==> src/rtl/bsm_pkg.sv <==
// Shared definitions for the bit-serial multiplier job sequencer:
// FSM state encoding and a constant-evaluable clog2 helper.
package bsm_pkg;

  typedef enum logic [1:0] {
    ST_IDLE  = 2'd0,
    ST_CLEAR = 2'd1,
    ST_RUN   = 2'd2,
    ST_DONE  = 2'd3
  } state_t;

  function automatic int clog2(input int value);
    int r;
    r = 32'sd0;
    for (int v = value - 32'sd1; v > 32'sd0; v = v >>> 1) begin
      r = r + 32'sd1;
    end
    return r;
  endfunction

endpackage

==> src/rtl/bit_serial_mul_seq.sv <==
// Job sequencer for bit_serial_mul: accepts {a,x}, clears the multiplier, streams x
// LSB first (then pads) for 2W cycles and collects the serial product into out_p.
module bit_serial_mul_seq
  import bsm_pkg::*;
#(
  parameter int W      = 16,
  parameter bit SIGNED = 1'b0
) (
  input  logic           clk,
  input  logic           rst_n,
  input  logic           in_valid,
  output logic           in_ready,
  input  logic [W-1:0]   in_a,
  input  logic [W-1:0]   in_x,
  output logic           mul_rst_n,
  output logic [W-1:0]   mul_a,
  output logic           mul_x_bit,
  input  logic           mul_y,
  output logic           out_valid,
  input  logic           out_ready,
  output logic [2*W-1:0] out_p
);

  localparam int            CW       = clog2(2 * W);
  localparam logic [CW-1:0] CNT_LAST = CW'(2 * W - 1);

  state_t         state_r;
  state_t         state_s;
  logic [CW-1:0]  cnt_r;
  logic [W-1:0]   x_sh_r;
  logic           load_s;
  logic           pad_s;
  logic           last_s;

  // Handshake and next-state decode
  always_comb begin
    in_ready = 1'b0;
    state_s  = state_r;
    case (state_r)
      ST_IDLE: begin
        in_ready = rst_n;
        if (in_valid) begin
          state_s = ST_CLEAR;
        end else begin
          state_s = ST_IDLE;
        end
      end
      ST_CLEAR: begin
        state_s = ST_RUN;
      end
      ST_RUN: begin
        if (cnt_r == CNT_LAST) begin
          state_s = ST_DONE;
        end else begin
          state_s = ST_RUN;
        end
      end
      ST_DONE: begin
        in_ready = rst_n & out_ready;
        if (out_ready && in_valid) begin
          state_s = ST_CLEAR;
        end else if (out_ready) begin
          state_s = ST_IDLE;
        end else begin
          state_s = ST_DONE;
        end
      end
      default: begin
        state_s = ST_IDLE;
      end
    endcase
  end

  // Shift fill keeps replicating the sign bit once the real x bits are exhausted
  always_comb begin
    load_s = in_valid & in_ready;
    pad_s  = SIGNED ? x_sh_r[W-1] : 1'b0;
    last_s = (cnt_r == CNT_LAST);
  end

  // State register
  always_ff @(posedge clk) begin
    if (!rst_n) begin
      state_r <= ST_IDLE;
    end else begin
      state_r <= state_s;
    end
  end

  // Datapath: operand capture, x serialisation, product capture and registered handshakes
  always_ff @(posedge clk) begin
    if (!rst_n) begin
      cnt_r     <= '0;
      x_sh_r    <= '0;
      mul_rst_n <= 1'b0;
      mul_a     <= '0;
      mul_x_bit <= 1'b0;
      out_valid <= 1'b0;
      out_p     <= '0;
    end else begin
      mul_rst_n <= (state_s != ST_CLEAR);
      out_valid <= (state_s == ST_DONE);
      if (load_s) begin
        mul_a  <= in_a;
        x_sh_r <= in_x;
      end
      case (state_r)
        ST_CLEAR: begin
          mul_x_bit <= x_sh_r[0];
          x_sh_r    <= {pad_s, x_sh_r[W-1:1]};
          cnt_r     <= '0;
        end
        ST_RUN: begin
          out_p[cnt_r] <= mul_y;
          mul_x_bit    <= x_sh_r[0];
          x_sh_r       <= {pad_s, x_sh_r[W-1:1]};
          cnt_r        <= last_s ? '0 : cnt_r + CW'(1);
        end
        default: begin
        end
      endcase
    end
  end

endmodule
==> config.mk <==
export PLATFORM = ihp-sg13g2
export DESIGN_NAME = bit_serial_mul_seq
export DESIGN_NICKNAME = d
export VERILOG_FILES = /design/src/rtl/bsm_pkg.sv /design/src/rtl/bit_serial_mul_seq.sv
export SDC_FILE = /design/constraint.sdc
export NUM_CORES = 1
export LEC_CHECK = 0
export ABC_AREA = 1
export BUFFER_PORTS_ARGS = -buffer_cell sg13g2_buf_4
export CELL_PAD_IN_SITES_DETAIL_PLACEMENT = 0
export CELL_PAD_IN_SITES_GLOBAL_PLACEMENT = 2
export CORE_MARGIN = 20
export CORE_UTILIZATION = 31
export DETAILED_ROUTE_END_ITERATION = 8
export PLACE_DENSITY_LB_ADDON = 0.1
export SLEW_MARGIN = 40
export SYNTH_ARGS = -nofsm -noshare
export SYNTH_HDL_FRONTEND = slang
export SYNTH_SLANG_ARGS = --single-unit
==> constraint.sdc <==
create_clock -name clk -period 0.98 [get_ports clk]
set_input_delay 0.049 -clock clk [delete_from_list [all_inputs] [get_ports clk]]
set_output_delay 0.049 -clock clk [all_outputs]
set_load 0.1 [all_outputs]
Word-level counts from Yosys, hierarchy flattened
Index checks and enable logic that the tools add are counted.

operators by class
  $add $sub $neg = 1
  order comparisons = 2
  equality and inequality tests = 6
  mux-type cells = 13
  bitwise logic cells = 3
  reduce and logical (&&, ||, !) cells = 7

operators by type and width
  cell                   number
  $bwmux W32             1
  $mux W15               2
  $pmux W5 S2            1
  $pmux W2 S4            1
  $eq A2 B2 Y1 const B   3
  $lt A5 B6 Y1 const B   1
  $add A5 B1 Y5 const B  1
  $demux W1 S5           1
  $eq A5 B5 Y1 const B   1
  $ge A5 B1 Y1 const B   1
  $mux W5                1
  $mux W2                2
  $reduce_bool A2 Y1     2
  $mux W1                3
  $reduce_or A3 Y1       1
  $and A1 B1 Y1          2
  $eq A2 B1 Y1 const B   1
  $logic_and A1 B1 Y1    2
  $logic_not A2 Y1       1
  $ne A2 B1 Y1 const B   1
  $pmux W1 S2            1
  $reduce_or A2 Y1       1
  $not A1 Y1             1

storage, ports and cells
  bits in registers = 74
  input bits = 37
  output and inout bits = 52

Logic depth before layout (Yosys ltp)
  word-level depth = 5
  mapped depth = 8
  mapped depth without buffers = 7

Worst setup path after synthesis
No wires, ideal clock.

  path type = register -> output
  start = register state_r[0]
  end = output in_ready
  data arrival time = 1.269 ns
  data required time = 0.931 ns
  setup slack = -0.338 ns
  cell stages (with the launch flop) = 6
  path buffers = 2
  cells stage by stage = dfrbpq_1 > xnor2_1 > buf_2 > buf_1 > nand2_1 > nor2_1

on the way
  cells in the longest elaborated chain, start to end = 2
  elaborated cells between the ends (all ways) = 3
  those cells by class = eq/ne: 1; mux: 1; reduce/logical: 1

ends and longest elaborated chain
  element                                                  RTL line                  source
  from (decl)                                              bit_serial_mul_seq.sv:27  state_t state_r;
  from (signal assigned)                                   bit_serial_mul_seq.sv:86  state_r <= state_s;
  $eq A2 B2 Y1 / $logic_not A2 Y1 (equally long branches)  bit_serial_mul_seq.sv:39  case (state_r)
  $pmux W1 S2 (*)                                          bit_serial_mul_seq.sv:39
  to (decl)                                                bit_serial_mul_seq.sv:12  output logic in_ready,

Every way passes the cells marked *; elsewhere a longest branch is shown, timed or not.

Worst setup path in the final report
  start = register state_r[1]
  end = register x_sh_r[11]

on the way
  cells in the longest elaborated chain, start to end = 4
  elaborated cells between the ends (all ways) = 9
  those cells by class = eq/ne: 3; mux: 2; bitwise: 1; reduce/logical: 3

ends and longest elaborated chain
  element                                                  RTL line                   source
  $eq A2 B2 Y1 / $logic_not A2 Y1 (equally long branches)  bit_serial_mul_seq.sv:39
  $pmux W1 S2                                              bit_serial_mul_seq.sv:39
  $and A1 B1 Y1                                            bit_serial_mul_seq.sv:76   load_s = in_valid & in_ready;
  $reduce_bool A2 Y1 (no line)                             -
  to (signal assigned)                                     bit_serial_mul_seq.sv:105  x_sh_r <= in_x;
  to (signal assigned)                                     bit_serial_mul_seq.sv:110  x_sh_r <= {pad_s, x_sh_r[W-1:1]};
  to (signal assigned)                                     bit_serial_mul_seq.sv:116  x_sh_r <= {pad_s, x_sh_r[W-1:1]};
  to (decl)                                                bit_serial_mul_seq.sv:30   logic [W-1:0] x_sh_r;

Several ways; a longest one is shown, not always the timed one.
A chain may end at the register's enable or synchronous reset.

==> results.py <==
metrics = {
    "sta": {
        "final-hold-violation-count": 0,
        "drv_fanout": 1,
        "tightest_slew_ns": 0.194,
        "timing.final.ws_setup_ns": -0.0831,
        "max_freq_ghz": 0.941,
        "slew_viol_final": 0,
        "relSlewSlack": 0.922,
        "rsz0062_at_grt": "true",
        "skew_ns": 0.0105,
        "setup_viol": 41,
        "whs_ns": 0.0291,
        "fin_crit_ns": 1.06,
        "fin_crit_sh": 1.08,
    },
    "worst_setup_path": {
        "worst-path-max-fanout": 8,
        "critical_path.startpoint": "state_r[1]",
        "r2r-start": "state_r[1]",
        "crit_path_start_kind": "register",
        "worstSetupPathType": "reg2reg",
        "crit_required_ns": 1.14,
        "end_kind": "register",
        "crit_arrival_ns": 1.22,
    },
    "power_and_ir_drop": {
        "ir_worst_vdd_v": 0.00907,
        "totalPowerFinal_w": 0.00995,
        "cellPowerDensity_mw_per_mm2": 941,
        "total_leakage_power_nw": 672,
    },
    "detailed_routing": {
        "ant_nets": 0,
        "wl_metal2_microns": 8180,
        "dr_wl_metal4_microns": 93,
        "first_iter_violations": 111,
        "wl_metal3_microns": 5780,
        "num_vias": 3331,
        "wl_per_cell_microns": 20.1,
        "drc": 0,
        "viasPerCell": 4.77,
        "drt-total-wl_microns": 14000,
        "firstDrtPassIters": 4,
    },
    "yosys": {
        "synth_cells": 424,
        "ys_ff_latch": 74,
        "avgSynthCellArea_sq_um": 15.2,
        "ys_types": 21,
        "syn_area_sq_mm": 0.00642,
        "ys_seq_area_frac": 0.564,
        "yosys_warnings": 1,
    },
    "finish": {
        "area_growth_pct": 64.4,
        "layout_commonest_cell": "buf_4",
        "n_antenna_cell": 0,
        "final_cell_mix": "buf_4 (93), inv_1 (77), tiehi (74)",
        "drive_above_1_share": 0.331,
        "nNetsFinal": 731,
        "design_area_sq_mm": 0.0106,
        "final_util": 0.526,
    },
    "floorplan": {
        "dieArea_sq_mm": 0.0338,
        "boundaryPins": 89,
        "fp.dieH_microns": 184,
        "die_w_microns": 184,
        "row_count": 37,
        "well_tap_count": 0,
        "core_sq_mm": 0.0201,
        "initial_core_util": 0.320,
    },
    "clocking": {
        "htreeDepth": 4,
        "cts_tree": "done",
        "clock-sinks": 74,
        "clock_latency_ns": 0.30,
        "clkTransAtPathRegs_ns": 0.03,
        "cts_buffers": 17,
        "cts_buffer_depth": 2,
        "clockRootBuffer": "buf_8",
    },
    "place": {
        "routabilityCongestion": 0.520,
        "detailed_place.area_sq_mm": 0.00863,
        "port_buffers": 88,
        "dp_hpwl_microns": 10500,
    },
    "grt": {
        "grt_max_degree": 17,
        "track_usage": 0.0561,
        "grt_pass1_vias": 3619,
        "grt_first_pass_wirelength_microns": 21700,
        "grt.overflow.total": 0,
        "antenna_found_initial": 0,
    },
    "status": {
        "status": "finished with violations",
        "violations": "fanout limit, setup timing",
    },
    "worst_hold_path": {
        "hp-class": "in2reg",
        "holdCritStartpoint": "in_x[1]",
    },
    "flow_run": {
        "cap_violations": 0,
    },
}
[metal layers]
layer	GRT usage	vias up	part of all wire
Metal1	-	1900	-
Metal2	0.142	1408	0.58
Metal3	0.0888	23	0.41
Metal4	0	0	0.0066
Metal5	0	-	0
[sequential cells by signal (all words and copies together) (netlist names)]
name       flops
state_r        2
x_sh_r        16
out_p         32
mul_rst_n      1
mul_a         16
mul_x_bit      1
cnt_r          5
out_valid      1
[repair_timing]
| item | CTS | global route |
|---|---|---|
| resized for setup | 33 | 83 |
| pin swaps | 10 | 34 |
| endpoints found under the setup margin | 47 | 73 |
| hold endpoints to repair | 20 | 0 |
| setup buffers | 13 | 16 |
| hold buffers | 19 | 0 |
[Yosys cell counts (all sizes together)]
master / n / area [sq um]
nand2: 69 / 508
nor2b: 2 / 18.1
buf: 25 / 223
nor3: 10 / 90.7
dfrbpq: 74 / 3630
a22oi: 1 / 10.8
xnor2: 1 / 14.5
nand3: 32 / 290
nand2b: 3 / 27.2
a21oi: 54 / 490
inv: 73 / 397
tiehi: 1 / 7.26
nand4: 1 / 10.9
nor2: 8 / 76.2
o21ai: 68 / 617
and2: 2 / 18.1
[area by class of cell]
cell class / count / area, sq um
clock buffers: 17 / 749
clock inverters: 6 / 32.7
fillers: 1184 / 9510
inverters: 73 / 401
multi-input cells: 251 / 2450
flip-flops and latches: 74 / 3630
tie cells: 74 / 537
repair buffers: 203 / 2770
[final timing paths]
kind           endpoint  slack, ns  depth (start not counted)
max reg2reg  x_sh_r[11]      -0.08                          6
max          x_sh_r[11]      -0.08                          6
min           x_sh_r[1]       0.03                          5
min reg2reg    out_p[8]       0.29                          2
[cell families after synthesis]
family | after synthesis | synth area share
simple gates | 127 | 0.162
compound gates | 123 | 0.174
buf+inv | 98 | 0.0966
flops | 74 | 0.564
xor+xnor | 1 | 0.00226
other cells | 1 | 0.00113
[where the power goes]
group	switching, W	internal (W)
registers	0.0000827	0.00443
logic	0.00112	0.000829
clock network	0.00103	0.00246
total	0.00223	0.00771
[worst max-delay path, cell delays in order, from the launching register on]
cell and delay, ns:
dfrbpq_2 0.19, xnor2_1 0.13, buf_2 0.17, buf_4 0.14, buf_1 0.10, nand3_1 0.12
a21oi_2 0.09
[stage by stage]
stage          setup TNS [ns]  instances  worst slack, ns
6_report                -1.28        698          -0.0831
5_1_grt                 -6.30        698           -0.162
4_1_cts                -0.601        683          -0.0558
3_5_place_dp            -2.59        628           -0.120
3_3_place_gp            -1.88        628          -0.0850
2_1_floorplan         -0.0552        497         -0.00595
No activity file was read; power rests on OpenSTA's default activity.
